**src/rtl/learn_seq_ctrl.sv**
```systemverilog
// Learn-mode sequencer: walks the song ROM, debounces the player's key and
// scores each note as hit or miss, counting misses per song.
module learn_seq_ctrl #(
    parameter int ADDR_W     = 5,
    parameter int DEB_CYCLES = 20,
    parameter int TIMEOUT    = 1000,
    parameter int ERR_W      = 8
) (
    input  logic              clk,
    input  logic              rst_n,
    input  logic              start,
    input  logic              abort,
    input  logic [3:0]        note_in,
    output logic [ADDR_W-1:0] rom_addr,
    input  logic [3:0]        rom_note,
    output logic [3:0]        expected_note,
    output logic              busy,
    output logic              hit,
    output logic              miss,
    output logic              done,
    output logic [ERR_W-1:0]  err_cnt
);

    localparam int DEB_W = (DEB_CYCLES > 2) ? $clog2(DEB_CYCLES) : 1;
    localparam int TO_W  = (TIMEOUT > 2) ? $clog2(TIMEOUT) : 1;

    typedef enum logic [2:0] {
        S_IDLE, S_FETCH_A, S_FETCH_D, S_WAIT_REL, S_WAIT_KEY, S_ADVANCE, S_DONE
    } state_t;

    state_t            state_q, state_d;
    logic [ADDR_W-1:0] addr_q, addr_d;
    logic [3:0]        exp_q, exp_d;
    logic [3:0]        prev_q;
    logic [DEB_W-1:0]  deb_q, deb_d;
    logic [TO_W-1:0]   to_q, to_d;
    logic [ERR_W-1:0]  err_q, err_d, err_inc;
    logic              busy_q, busy_d;
    logic              hit_q, hit_d, miss_q, miss_d, done_q, done_d;
    logic              stable;

    // deb_q counts repeats of prev_q; it parks at the threshold, so "stable"
    // means prev_q has been sampled DEB_CYCLES times in a row.
    assign stable  = (deb_q == DEB_W'(DEB_CYCLES - 1));
    assign deb_d   = (note_in != prev_q) ? '0 : (stable ? deb_q : deb_q + 1'b1);
    assign err_inc = (err_q == '1) ? err_q : err_q + 1'b1;

    always_comb begin
        state_d = state_q;
        addr_d  = addr_q;
        exp_d   = exp_q;
        busy_d  = busy_q;
        err_d   = err_q;
        to_d    = to_q;
        hit_d   = 1'b0;
        miss_d  = 1'b0;
        done_d  = 1'b0;
        case (state_q)
            S_IDLE: begin
                if (start && !abort) begin
                    state_d = S_FETCH_A;
                    addr_d  = '0;
                    err_d   = '0;
                    busy_d  = 1'b1;
                end
            end
            S_FETCH_A: state_d = S_FETCH_D;
            S_FETCH_D: begin
                // codes 8..15 are not playable notes, so they end the song
                if (rom_note != 4'd0 && !rom_note[3]) begin
                    exp_d   = rom_note;
                    state_d = S_WAIT_REL;
                end else begin
                    state_d = S_DONE;
                end
            end
            S_WAIT_REL: begin
                if (stable && prev_q == 4'd0) begin
                    to_d    = '0;
                    state_d = S_WAIT_KEY;
                end
            end
            S_WAIT_KEY: begin
                to_d = to_q + 1'b1;
                if (stable && prev_q != 4'd0) begin
                    if (prev_q == exp_q) begin
                        hit_d   = 1'b1;
                        addr_d  = addr_q + 1'b1;
                        state_d = S_ADVANCE;
                    end else begin
                        miss_d  = 1'b1;
                        err_d   = err_inc;
                        state_d = S_WAIT_REL;
                    end
                end else if (to_q == TO_W'(TIMEOUT - 1)) begin
                    miss_d  = 1'b1;
                    err_d   = err_inc;
                    addr_d  = addr_q + 1'b1;
                    state_d = S_ADVANCE;
                end
            end
            S_ADVANCE: state_d = (addr_q == '0) ? S_DONE : S_FETCH_A;
            S_DONE: begin
                done_d  = 1'b1;
                busy_d  = 1'b0;
                exp_d   = 4'd0;
                state_d = S_IDLE;
            end
            default: state_d = S_IDLE;
        endcase
        if (abort && state_q != S_IDLE) begin
            state_d = S_IDLE;
            busy_d  = 1'b0;
            exp_d   = 4'd0;
            addr_d  = addr_q;
            err_d   = err_q;
            hit_d   = 1'b0;
            miss_d  = 1'b0;
            done_d  = 1'b0;
        end
    end

    always_ff @(posedge clk or negedge rst_n) begin
        if (!rst_n) begin
            state_q <= S_IDLE;
            addr_q  <= '0;
            exp_q   <= '0;
            prev_q  <= '0;
            deb_q   <= '0;
            to_q    <= '0;
            err_q   <= '0;
            busy_q  <= 1'b0;
            hit_q   <= 1'b0;
            miss_q  <= 1'b0;
            done_q  <= 1'b0;
        end else begin
            state_q <= state_d;
            addr_q  <= addr_d;
            exp_q   <= exp_d;
            prev_q  <= note_in;
            deb_q   <= deb_d;
            to_q    <= to_d;
            err_q   <= err_d;
            busy_q  <= busy_d;
            hit_q   <= hit_d;
            miss_q  <= miss_d;
            done_q  <= done_d;
        end
    end

    assign rom_addr      = addr_q;
    assign expected_note = exp_q;
    assign busy          = busy_q;
    assign hit           = hit_q;
    assign miss          = miss_q;
    assign done          = done_q;
    assign err_cnt       = err_q;

endmodule

```
**config.mk**
```make
export PLATFORM = asap7
export DESIGN_NAME = learn_seq_ctrl
export DESIGN_NICKNAME = d
export VERILOG_FILES = /design/src/rtl/learn_seq_ctrl.sv
export SDC_FILE = /design/constraint.sdc
export NUM_CORES = 1
export LEC_CHECK = 0
export ABC_CLOCK_PERIOD_IN_PS = 710
export BUFFER_PORTS_ARGS = -buffer_cell BUFx4_ASAP7_75t_R
export CORE_UTILIZATION = 27
export CORNER = BC
export DETAILED_ROUTE_END_ITERATION = 16
export HOLD_SLACK_MARGIN = 12.0
export RECOVER_POWER = 100
export SETUP_SLACK_MARGIN = 10.0
export SLEW_MARGIN = 40
export SYNTH_ARGS = -nofsm -noshare
export SYNTH_HDL_FRONTEND = slang
export SYNTH_SLANG_ARGS = --single-unit
```
**constraint.sdc**
```tcl
# times in ps, capacitances in fF
create_clock -name clk -period 710 [get_ports clk]
set_input_delay 142 -clock clk [delete_from_list [all_inputs] [get_ports clk]]
set_output_delay 142 -clock clk [all_outputs]
set_load 10 [all_outputs]
```
# Word-level counts from Yosys, hierarchy flattened

Index checks and enable logic that the tools add are counted.

Register bits after elaboration: 43
Logic and storage cells: 101
Input bits: 12

Equality and inequality tests: 21
Reduce and logical (&&, ||, !) cells: 23
Add/subtract/negate cells: 4
Multiplexer cells: 41
Bitwise logic cells: 1

Operators by type and width:

| operator                                                              | number |
|---|---|
| 8-bit two-way mux                                                     | 5 |
| 5-bit two-way mux                                                     | 6 |
| 3-bit two-way mux                                                     | 8 |
| 10-bit one-hot mux with 2 select lines                                | 1 |
| 3-bit != test, second input constant                                  | 6 |
| 3-bit one-hot mux with 6 select lines                                 | 1 |
| 8-bit one-hot mux with 2 select lines                                 | 1 |
| 1-bit two-way mux                                                     | 13 |
| 10-bit by 1-bit adder with 10-bit output, second input constant       | 1 |
| 5-bit by 1-bit adder with 5-bit output, second input constant         | 2 |
| 10-bit equality test, second input constant                           | 1 |
| 10-bit two-way mux                                                    | 1 |
| 5-bit one-hot mux with 2 select lines                                 | 1 |
| 5-bit AND reduction                                                   | 2 |
| 3-bit equality test, second input constant                            | 3 |
| 3-bit nonzero test                                                    | 3 |
| 8-bit by 1-bit adder with 8-bit output, second input constant         | 1 |
| 8-bit equality test, second input constant                            | 1 |
| 4-bit two-way mux                                                     | 2 |
| 4-bit one-hot mux with 2 select lines                                 | 1 |
| 4-bit nonzero test                                                    | 2 |
| 3-bit by 2-bit equality test with 1-bit output, second input constant | 2 |
| 2-bit AND reduction                                                   | 3 |
| 5-bit equality test, second input constant                            | 1 |
| 15 further kinds                                                      | 22 |

# Depth between registers and ports, before layout

Gate-level depths: netlist of the first run.

Depth in word-level cells: 5
Mapped depth: 8
Gate-level depth less buffers: 6

# Worst setup path after synthesis of the first run

OpenSTA, ideal clock, no wires.

Kind: input to register
Start point: input port abort
End point: register err_q[3], in the netlist err_cnt[3]
Arrival: 248.9 ps
Setup time: 14.5 ps
Setup slack: 446.6 ps
Buffers on the path: 1
Stages: 6
Path through: INVx1 OA211x2 AND4x1 BUFx6f AND4x1 OR3x2

Longest elaborated chain between the ends: 4
Elaborated cells on any way between the ends: 6
Classes of those cells: eq/ne (1); bitwise (1); reduce/logical (4)

RTL lines:

| item                                   | RTL line | text |
|---|---|---|
| start, declared                        | 12       | `input logic abort,` |
| 1-bit logical NOT                      | 60       | `if (start && !abort) begin` |
| 1-bit logical AND                      | 60       |  |
| 2-bit != test (no source line)         | -        |  |
| 5-bit AND reduction (no source line) * | -        |  |
| end signal, assigned                   | 143      | `err_q <= err_d;` |
| end, declared                          | 37       | `logic [ERR_W-1:0] err_q, err_d, err_inc;` |

Every way passes the cells marked *; elsewhere a longest branch is shown, timed or not.
A chain may end at the register's enable or synchronous reset.

# Worst setup path in the final report of the first run

Start point: register state_q[2]
End point: register err_q[1], in the netlist err_cnt[1]

Longest elaborated chain between the ends: 4
Elaborated cells on any way between the ends: 11
Classes of those cells: eq/ne (4); mux (1); bitwise (1); reduce/logical (5)

RTL lines:

| item                                                        | RTL line | text |
|---|---|---|
| start, declared                                             | 31       | `state_t state_q, state_d;` |
| start signal, assigned                                      | 137      | `state_q <= state_d;` |
| branches (longest 4 deep; another with 5-bit AND reduction) | -        |  |

Several ways; the timed one is not identified.

==> impl_results.md, run 1 <==
* Cell count after synthesis at 269
* Crit path required time at 740 ps
* CP Buf/Inv Count at 1
* Worst reg2reg path endpoint: err_cnt[1]$_DFFE_PN0P_
* Worst-skew pair later-pin latency at 44 ps
* Power per cell area at 7110 nW/µm²
* Main synth FF type: DFFASRHQNx1
* Max Fclk at 3.16 GHz
* Core area at 136 µm²
* Total CTS buffers at 5
* Max Root-Sink Buffers at 2
* DR WL/cell at 1.64 µm
* Hold buffers post-CTS at 0
* Status: complete, no violations
* WL final at 700 µm
* Crit-path max FO at 17
* Total Negative Setup Slacks at 0 ps
* Endpoints failing setup at 0
* Synth cell count leaders: DFFASRHQNx1 (43), INVx1 (40), AO21x1 (23), OR3x1 (16), NAND2x1 (14)
* Slowest stage delay, CP at 73 ps
* Ranking of synthesized cells by area: DFFASRHQNx1 (44%), AO21x1 (5.4%), INVx1 (4.7%)
* Post-synth cell types at 36
* Slew HR at 51.8%
* Worst Tran Pin Value at 154 ps
* HPWL Detailed at 521 µm
* Count leader, synth: DFFASRHQNx1
* Type of the worst min-delay path: register to register
* Clock skew at 3.37 ps
* Drt pass-1 iters at 3
* Clk slew on worst S/H paths at 20 ps
* YS warnings at 1
* Top cell type's share of synthesized area at 43.5%
* Crit. End Element: register
* Starting Density at 27.5%
* Number of global-route vias before repair at 2579
* Via count at 2632
* Final hold viol count at 0
* CP Launch Type: register
* Final Util at 32.7%
* VDD IR max at 1420 µV
* Die Area at 190 µm²
* Setup repair bufs after CTS at 0
* Ys async rst share at 100%
* Die Span Y at 13.8 µm
* First-pass GRT wire length at 1160 µm
* Syn avg cell area at 0.139 µm²
* GRT Total Usage at 4.56%
* P&R area growth vs syn at 18.6%
* CP Depth at 6
* Number of diodes at 0
* Drt via density at 6.15
* CP arrival at 347 ps
* Worst path cell trace: INVx1, NAND2x1, OR3x1, AND4x1, NAND2x1, OAI22x1
* Rows at 43
* Pins over their slew limit at 0
* CTS tree: built
* PortBufs at 32
* Post-Layout Cell Count at 428
* R2R Setup Slk at 393 ps
* Critical-path top delay cell: DFFASRHQNx1
* Initial DRC Count at 90
* Critical Path End: err_cnt[1]$_DFFE_PN0P_
* Crit path kind: register to register
* # resized after CTS at 0
* Post-route ant nets at 0
* Chip Width at 13.8 µm
* Most frequent CP cell: NAND2x1
* Share of cells above drive strength 1 at 27.8%
* Fin nets at 353
* Fin crit share at 44.6%
* Final hold slack at 41.0 ps
* CTS Root Cell: BUFx4
* Yosys reg bits at 43
* Worst r2r src: state_q[2]$_DFFE_PN0P_
* LEAKAGE at 0.0217 µW
* Placer's final routability congestion estimate at 0.507
* Htree depth at 2
* I/O pin count at 33
* Path depth of the worst reg2reg path at 6
* GRT overflow at 0
* Synth area leader: DFFASRHQNx1
* CTS sink cnt at 43
* Maximum capacitance violations at 0
* Final Critical Period at 317 ps
* Sequential fraction of the synthesis area at 43.5%
* Mapped cell area at 37.5 µm²
* Critical path launch point: state_q[2]$_DFFE_PN0P_
* DRC at 0
* Placed cell count at 420
* Largest delay share family, worst path: simple AND/OR/NAND/NOR gates
* Largest net degree at the start of global routing at 44
* Pwr Total at 316 µW
* RSZ-0062 raised after global routing: no
how the worst min path moves through the flow:
| stage | end | depth (start not counted) | startpoint | slack (ps) |
|---|---|---|---|---|
| after floorplan | rom_addr[4]$_DFFE_PN0P_ | 1 | rom_addr[4]$_DFFE_PN0P_ | 39 |
| after global placement | rom_addr[4]$_DFFE_PN0P_ | 1 | rom_addr[4]$_DFFE_PN0P_ | 41 |
| after detailed placement | rom_addr[4]$_DFFE_PN0P_ | 1 | rom_addr[4]$_DFFE_PN0P_ | 41 |
| after CTS | rom_addr[4]$_DFFE_PN0P_ | 1 | rom_addr[4]$_DFFE_PN0P_ | 41 |
| after global routing | rom_addr[4]$_DFFE_PN0P_ | 1 | rom_addr[4]$_DFFE_PN0P_ | 43 |
| final | rom_addr[4]$_DFFE_PN0P_ | 1 | rom_addr[4]$_DFFE_PN0P_ | 41 |
registers in the layout (all words and copies together) (netlist names):
register,count
to_q,10
err_cnt,8
deb_q,5
rom_addr,5
expected_note,4
prev_q,4
state_q,3
busy,1
done,1
hit,1
miss,1
through the flow:
stage                     worst slack, ps  instance area, µm²
final                                 393                44.4
after global routing                  382                44.4
after CTS                             411                45.1
after detailed placement              403                44.2
after global placement                407                44.2
after floorplan                       447                39.3
logic make-up after synthesis:
kind of cell / after synthesis / synth area share [%]
AOI/OAI and AO/OA: 66 / 19.1
and+or+nand+nor: 96 / 24.6
DFF: 43 / 43.5
buffers and inverters: 50 / 7.12
xor gates and xnor gates: 13 / 5.56
other: 1 / 0.117
cell type report:
| type | count | area, µm² |
|---|---|---|
| clock inverters | 2 | 0.175 |
| tie cells | 43 | 1.88 |
| fillers | 649 | 91.6 |
| well taps | 86 | 2.51 |
| clock buffers | 6 | 0.744 |
| repair buffers | 32 | 2.62 |
| inverters | 41 | 1.79 |
| multi-input cells | 175 | 18.4 |
| flip-flops and latches | 43 | 16.3 |
layout by cell type, fill, tap and decap left out, types with 5 or more instances in the layout:
cell,netlist,routed
OR2x2,8,8
XNOR2x2,5,5
XOR2x2,8,8
BUFx4,0,15
TIEHIx1,1,43
OR4x1,7,7
OA21x2,13,13
OA211x2,6,6
NAND2x1,14,15
OAI21x1,10,10
DFFASRHQNx1,43,43
NOR2x1,7,7
BUFx2,5,22
INVx1,40,41
AND3x1,13,13
OAI22x1,5,5
AO21x1,23,23
AND4x1,9,9
OR3x1,16,16
AND2x2,9,9
worst reg2reg max path, delay by kind of cell (launching register included):
kind,cells,stage delay (ps)
simple gates,4,172
buf+inv,1,41
compound gates,1,19
flops,1,73
power breakdown:
part	internal, µW	leakage, µW	switching (µW)
clock	28.4	0.000739	32.9
sequential	83.0	0.00450	24.6
combinational	60.2	0.0165	86.6
per-layer routing:
layer / global-route usage, % / vias to the layer above / wire length [µm]
M7: 0 / - / 0
M4: 1.39 / 21 / 49
M5: 1.17 / 0 / 15
M2: 10.1 / 1485 / 273
M6: 0 / 0 / 0
M1: - / 1023 / -
M3: 9.47 / 103 / 361
(Power assumes the default switching activity.)
==> inputs of run 2 (changes only) <==
--- a/config.mk
+++ b/config.mk
@@ -5,7 +5,7 @@
 export SDC_FILE = /design/constraint.sdc
 export NUM_CORES = 1
 export LEC_CHECK = 0
-export ABC_CLOCK_PERIOD_IN_PS = 710
+export ABC_CLOCK_PERIOD_IN_PS = 320
 export BUFFER_PORTS_ARGS = -buffer_cell BUFx4_ASAP7_75t_R
 export CORE_UTILIZATION = 27
 export CORNER = BC
==> constraint.sdc (replaced) <==
# times in ps, capacitances in fF
create_clock -name clk -period 320 [get_ports clk]
set_input_delay 64 -clock clk [delete_from_list [all_inputs] [get_ports clk]]
set_output_delay 64 -clock clk [all_outputs]
set_load 10 [all_outputs]
==> impl_results.md, run 2 (synthesis results as in run 1) <==
* Status: complete, no violations
* P&R area growth vs syn at 19.6%
* Drt via density at 6.18 (+0.48%)
* CP arrival at 303 ps (-44 ps)
* Starting Density at 27.5% (unchanged)
* Htree depth at 2 (unchanged)
* VDD IR max at 3730 µV (+160%)
* # resized after CTS at 0 (unchanged)
* Final hold slack at 24.2 ps (-16.9 ps)
* Placed cell count at 422 (+0.48%)
* CP Launch Type: register
* Rows at 43 (unchanged)
* First-pass GRT wire length at 1150 µm (-1.0%)
* Total CTS buffers at 5 (unchanged)
* Number of diodes at 0 (unchanged)
* Crit path required time at 349 ps (-391 ps)
* Largest net degree at the start of global routing at 44 (unchanged)
* Most frequent CP cell: AND4x1
* CTS Root Cell: BUFx4
* CP Depth at 6 (unchanged)
* Type of the worst min-delay path: input pin to register
* Max reg flops at 10 (unchanged)
* Chip Width at 13.8 µm (unchanged)
* Fin nets at 355 (+0.57%)
* # fillers at 646 (-0.46%)
* Final hold viol count at 0 (unchanged)
* Worst Tran Pin Value at 145 ps (-8.85 ps)
* Largest delay share family, worst path: simple AND/OR/NAND/NOR gates
* LEAKAGE at 0.0221 µW (+1.8%)
* R2R Setup Slk at 47 ps (-347 ps)
* Drt pass-1 iters at 3 (unchanged)
* Via count at 2657 (+0.95%)
* PortBufs at 32 (unchanged)
* Crit path kind: register to register
* Pwr Total at 729 µW (+130%)
* Total Negative Setup Slacks at 0 ps (unchanged)
* DR WL/cell at 1.63 µm (-0.32%)
* Hold Crit Depth at 1 (unchanged)
* I/O pin count at 33 (unchanged)
* Die Span Y at 13.8 µm (unchanged)
* Post-Layout Cell Count at 430 (+0.47%)
* Crit-path max FO at 10 (-7)
* Post-route ant nets at 0 (unchanged)
* WL M3 at 363 µm (+0.55%)
* Clk slew on worst S/H paths at 19 ps (-2 ps)
* Slowest stage delay, CP at 54 ps (-19 ps)
* RSZ-0062 raised after global routing: no
* Number of global-route vias before repair at 2514 (-2.5%)
* WL final at 701 µm (+0.14%)
* Most frequent cells in the layout: DFFASRHQNx1 (43), TIEHIx1 (43), INVx1 (40)
* Worst-skew pair later-pin latency at 44 ps (about the same)
* Final Util at 32.9% (+0.28 points)
* Slew HR at 54.6% (+2.8 points)
* HPWL Detailed at 531 µm (+2.1%)
* Critical-path top delay cell: DFFASRHQNx1
* Routed M4 length at 48 µm (-2.0%)
* Placer's final routability congestion estimate at 0.516 (+1.8%)
* Most flops, register: to_q
* CTS sink cnt at 43 (unchanged)
* Final Critical Period at 273 ps (-43.5 ps)
* Max Root-Sink Buffers at 2 (unchanged)
* Hold buffers post-CTS at 0 (unchanged)
* Wl on M2 at 275 µm (+0.73%)
* Power per cell area at 16300 nW/µm² (+130%)
* Endpoints failing setup at 0 (unchanged)
* Worst path cell trace: AND4x1, OR5x1, NAND3x1, AND4x1, NAND2x1, OAI22x1
* Core area at 136 µm² (unchanged)
* Path depth of the worst reg2reg path at 6 (unchanged)
* Die Area at 190 µm² (unchanged)
* DRC at 0 (unchanged)
* CTS tree: built
* GRT overflow at 0 (unchanged)
* Crit. End Element: register
* Setup repair bufs after CTS at 0 (unchanged)
* CP Buf/Inv Count at 0 (-1)
* FF+latch area at 16.3 µm² (unchanged)
* Max Fclk at 3.66 GHz (+16%)
* GRT Total Usage at 4.56% (about the same)
* Share of cells above drive strength 1 at 28.5% (+0.71 points)
* Multi-input combinational cell area at 18.3 µm² (-0.48%)
* Clock skew at 3.36 ps (-0.0111 ps)
* Initial DRC Count at 78 (-13%)
* Pins over their slew limit at 0 (unchanged)
* Maximum capacitance violations at 0 (unchanged)
* Fin crit share at 85.4% (+41 points)
## run 2: cell types whose count changed in the layout (fill, tap and decap cells not counted), sizes merged
cell  before  now
INV       43   41
BUF       38   42
## run 2: per-layer routing
metal  part of all wire (%)  vias up  GRT usage, %
M3                       52      121          9.44
M4                      6.8       19          1.49
M1                        -     1027             -
M7                        0        -             0
M6                        0        0             0
M2                       39     1490          10.2
M5                      2.0        0         0.930
## run 2: power breakdown
group,leakage [µW],total (µW),internal [µW],switching [µW]
Clock,0.00107,167,100,66.9
Sequential,0.00450,234,184,49.7
Combinational,0.0165,327,131,196
Total,0.0221,729,416,313
## run 2: final cells by class
type	count	share of cell area [%]
Inverter	41	4.04
Clock buffer	8	2.70
Multi-Input combinational cell	175	40.9
Tie cell	43	4.20
Sequential cell	43	36.4
Tap cell	86	5.60
Timing Repair Buffer	34	6.22
## run 2: worst paths after layout
kind                                           end                     from
max                         err_cnt[1]$_DFFE_PN0P_      prev_q[1]$_DFF_PN0_
min                            prev_q[0]$_DFF_PN0_               note_in[0]
max reg2reg                 err_cnt[1]$_DFFE_PN0P_      prev_q[1]$_DFF_PN0_
min reg2reg                rom_addr[4]$_DFFE_PN0P_  rom_addr[4]$_DFFE_PN0P_
max in group asynchronous  rom_addr[4]$_DFFE_PN0P_                    rst_n
min in group asynchronous     deb_q[1]$_DFFE_PN0P_                    rst_n
## run 2: metrics by stage
stage                     cell area (µm²)  setup WS (ps)
after global placement               44.4           62.4
after CTS                            45.6           56.6
after detailed placement             44.4           60.0
after global routing                 44.8           39.4
after floorplan                      39.3           85.5
final                                44.8           46.6
==> inputs of run 3 (changes only) <==
--- a/config.mk
+++ b/config.mk
@@ -11,7 +11,7 @@
 export CORNER = BC
 export DETAILED_ROUTE_END_ITERATION = 16
 export HOLD_SLACK_MARGIN = 12.0
-export RECOVER_POWER = 100
+export RECOVER_POWER = 25
 export SETUP_SLACK_MARGIN = 10.0
 export SLEW_MARGIN = 40
 export SYNTH_ARGS = -nofsm -noshare
==> impl_results.md, run 3 (synthesis results as in run 1) <==
* HPWL Detailed at 531 µm (unchanged)
* Worst Tran Pin Value at 144 ps (-1.45 ps)
* Post-Layout Cell Count at 430 (unchanged)
* Switching Power at 314 µW (+0.46%)
* Number of global-route vias before repair at 2514 (unchanged)
* Largest net degree at the start of global routing at 44 (unchanged)
* Worst-skew pair later-pin latency at 43 ps (about the same)
* Endpoints failing setup at 0 (unchanged)
* Pre-CTS setup slack at 60.0 ps (unchanged)
* Routed M4 length at 48 µm (unchanged)
* Share of cells above drive strength 1 at 28.8% (+0.29 points)
* Sw Share at 42.1% (-0.80 points)
* VDD IR max at 3770 µV (+1.0%)
* Power per cell area at 16400 nW/µm² (+0.63%)
* Fin nets at 355 (unchanged)
* Core area at 136 µm² (unchanged)
* Initial DRC Count at 62 (-21%)
* First-pass GRT wire length at 1150 µm (unchanged)
* Chip Width at 13.8 µm (unchanged)
* Clock share of power at 22.4% (-0.6 points)
* CTS sink cnt at 43 (unchanged)
* Drt via density at 6.19 (+0.11%)
* Most frequent cells in the layout: DFFASRHQNx1 (43), TIEHIx1 (43), INVx1 (40)
* Max layer used: M5
* Total CTS buffers at 5 (unchanged)
* WL final at 697 µm (-0.57%)
* Maximum capacitance violations at 0 (unchanged)
* Most flops, register: to_q
* CTS tree: built
* I/O pin count at 33 (unchanged)
* Reg power frac at 31.5% (-0.6 points)
* Worst path cell trace: AND4x1, OR5x1, NAND3x1, AND4x1, NAND2x2, OAI22x1
* Pins over their slew limit at 0 (unchanged)
* Final hold viol count at 0 (unchanged)
* # resized after CTS at 0 (unchanged)
* Setup repair bufs after CTS at 0 (unchanged)
* Comb power frac at 46.1% (+1.2 points)
* Number of diodes at 0 (unchanged)
* Crit path required time at 349 ps (about the same)
* CP arrival at 295 ps (-8 ps)
* Placed cell count at 422 (unchanged)
* RSZ-0062 raised after global routing: no
* Crit. End Element: register
* CP Launch Type: register
* DR WL/cell at 1.62 µm (-0.57%)
* Fin crit share at 82.9% (-2.5 points)
* Clk slew on worst S/H paths at 19 ps (about the same)
* PortBufs at 32 (unchanged)
* Drt pass-1 iters at 3 (unchanged)
* Wl on M2 at 273 µm (-0.73%)
* Max reg flops at 10 (unchanged)
* # fillers at 639 (-1.1%)
* DRC at 0 (unchanged)
* WL M3 at 360 µm (-0.83%)
* Max Root-Sink Buffers at 2 (unchanged)
* Crit-path max FO at 10 (unchanged)
* Critical-path top delay cell: DFFASRHQNx1
* CTS Root Cell: BUFx4
* Type of the worst min-delay path: input pin to register
* Max Fclk at 3.77 GHz (+3.1%)
* Post-route ant nets at 0 (unchanged)
* Final Critical Period at 265 ps (-8.09 ps)
* Hold buffers post-CTS at 0 (unchanged)
* Placer's final routability congestion estimate at 0.516 (unchanged)
* Total Negative Setup Slacks at 0 ps (unchanged)
* Die Area at 190 µm² (unchanged)
* Slew HR at 55.1% (+0.45 points)
* Crit path kind: register to register
* Starting Density at 27.5% (unchanged)
* Most frequent CP cell: AND4x1
* Slowest stage delay, CP at 54 ps (about the same)
* GRT overflow at 0 (unchanged)
* Internal power at 432 µW (+3.8%)
* P&R area growth vs syn at 21.6%
* LEAKAGE at 0.0232 µW (+4.7%)
* GRT Total Usage at 4.56% (unchanged)
* Rows at 43 (unchanged)
* Clock skew at 3.12 ps (-0.235 ps)
* Via count at 2660 (+0.11%)
* Status: complete, no violations
* Htree depth at 2 (unchanged)
* Setup ws final at 54.7 ps (+8.09 ps)
* Die Span Y at 13.8 µm (unchanged)
run 3: power by group through the flow:
stage / clock network (µW) / registers, µW / logic (µW)
final: 167 / 235 / 344
after global routing: 175 / 239 / 357
after CTS: 171 / 235 / 345
after detailed placement: 0 / 239 / 344
after global placement: 0 / 239 / 343
after floorplan: 0 / 225 / 300
run 3: final timing paths:
check | startpoint | to | slack [ps] | cells after the start
max | prev_q[1]$_DFF_PN0_ | err_cnt[1]$_DFFE_PN0P_ | 55 | 6
min reg2reg | rom_addr[4]$_DFFE_PN0P_ | rom_addr[4]$_DFFE_PN0P_ | 42 | 1
max reg2reg | prev_q[1]$_DFF_PN0_ | err_cnt[1]$_DFFE_PN0P_ | 55 | 6
min in group asynchronous | rst_n | deb_q[1]$_DFFE_PN0P_ | 47 | 1
max in group asynchronous | rst_n | rom_addr[4]$_DFFE_PN0P_ | 245 | 1
min | note_in[0] | prev_q[0]$_DFF_PN0_ | 24 | 1
run 3: layer usage:
layer	global-route usage [%]	up-vias
M1	-	1027
M3	9.44	122
M5	0.930	0
M6	0	0
M7	0	-
M4	1.49	19
M2	10.2	1492
run 3: final cells by class:
| class | count | area [µm²] | area share [%] |
|---|---|---|---|
| multi-input cells | 175 | 18.5 | 40.5 |
| flip-flops and latches | 43 | 16.3 | 35.8 |
| repair buffers | 34 | 3.41 | 7.49 |
| well taps | 86 | 2.51 | 5.50 |
| tie cells | 43 | 1.88 | 4.13 |
| inverters | 41 | 1.81 | 3.97 |
| clock buffers | 8 | 1.21 | 2.66 |
run 3: critical path: cells and delay by family (launching register included):
kind | cells | cell delay, ps
compound gates | 1 | 16
simple gates | 5 | 177
flops | 1 | 54
run 3: per-stage QoR:
stage | total power [µW] | hold slack [ps] | util (%) | instance area, µm²
detailed placement | 583 | 41.2 | 32.6 | 44.4
finish | 746 | 24.0 | 33.5 | 45.6
CTS | 750 | 23.7 | 33.5 | 45.6
global placement | 582 | 40.6 | 32.6 | 44.4
global route | 771 | 22.3 | 33.5 | 45.6
floorplan | 525 | 39.1 | - | 39.3
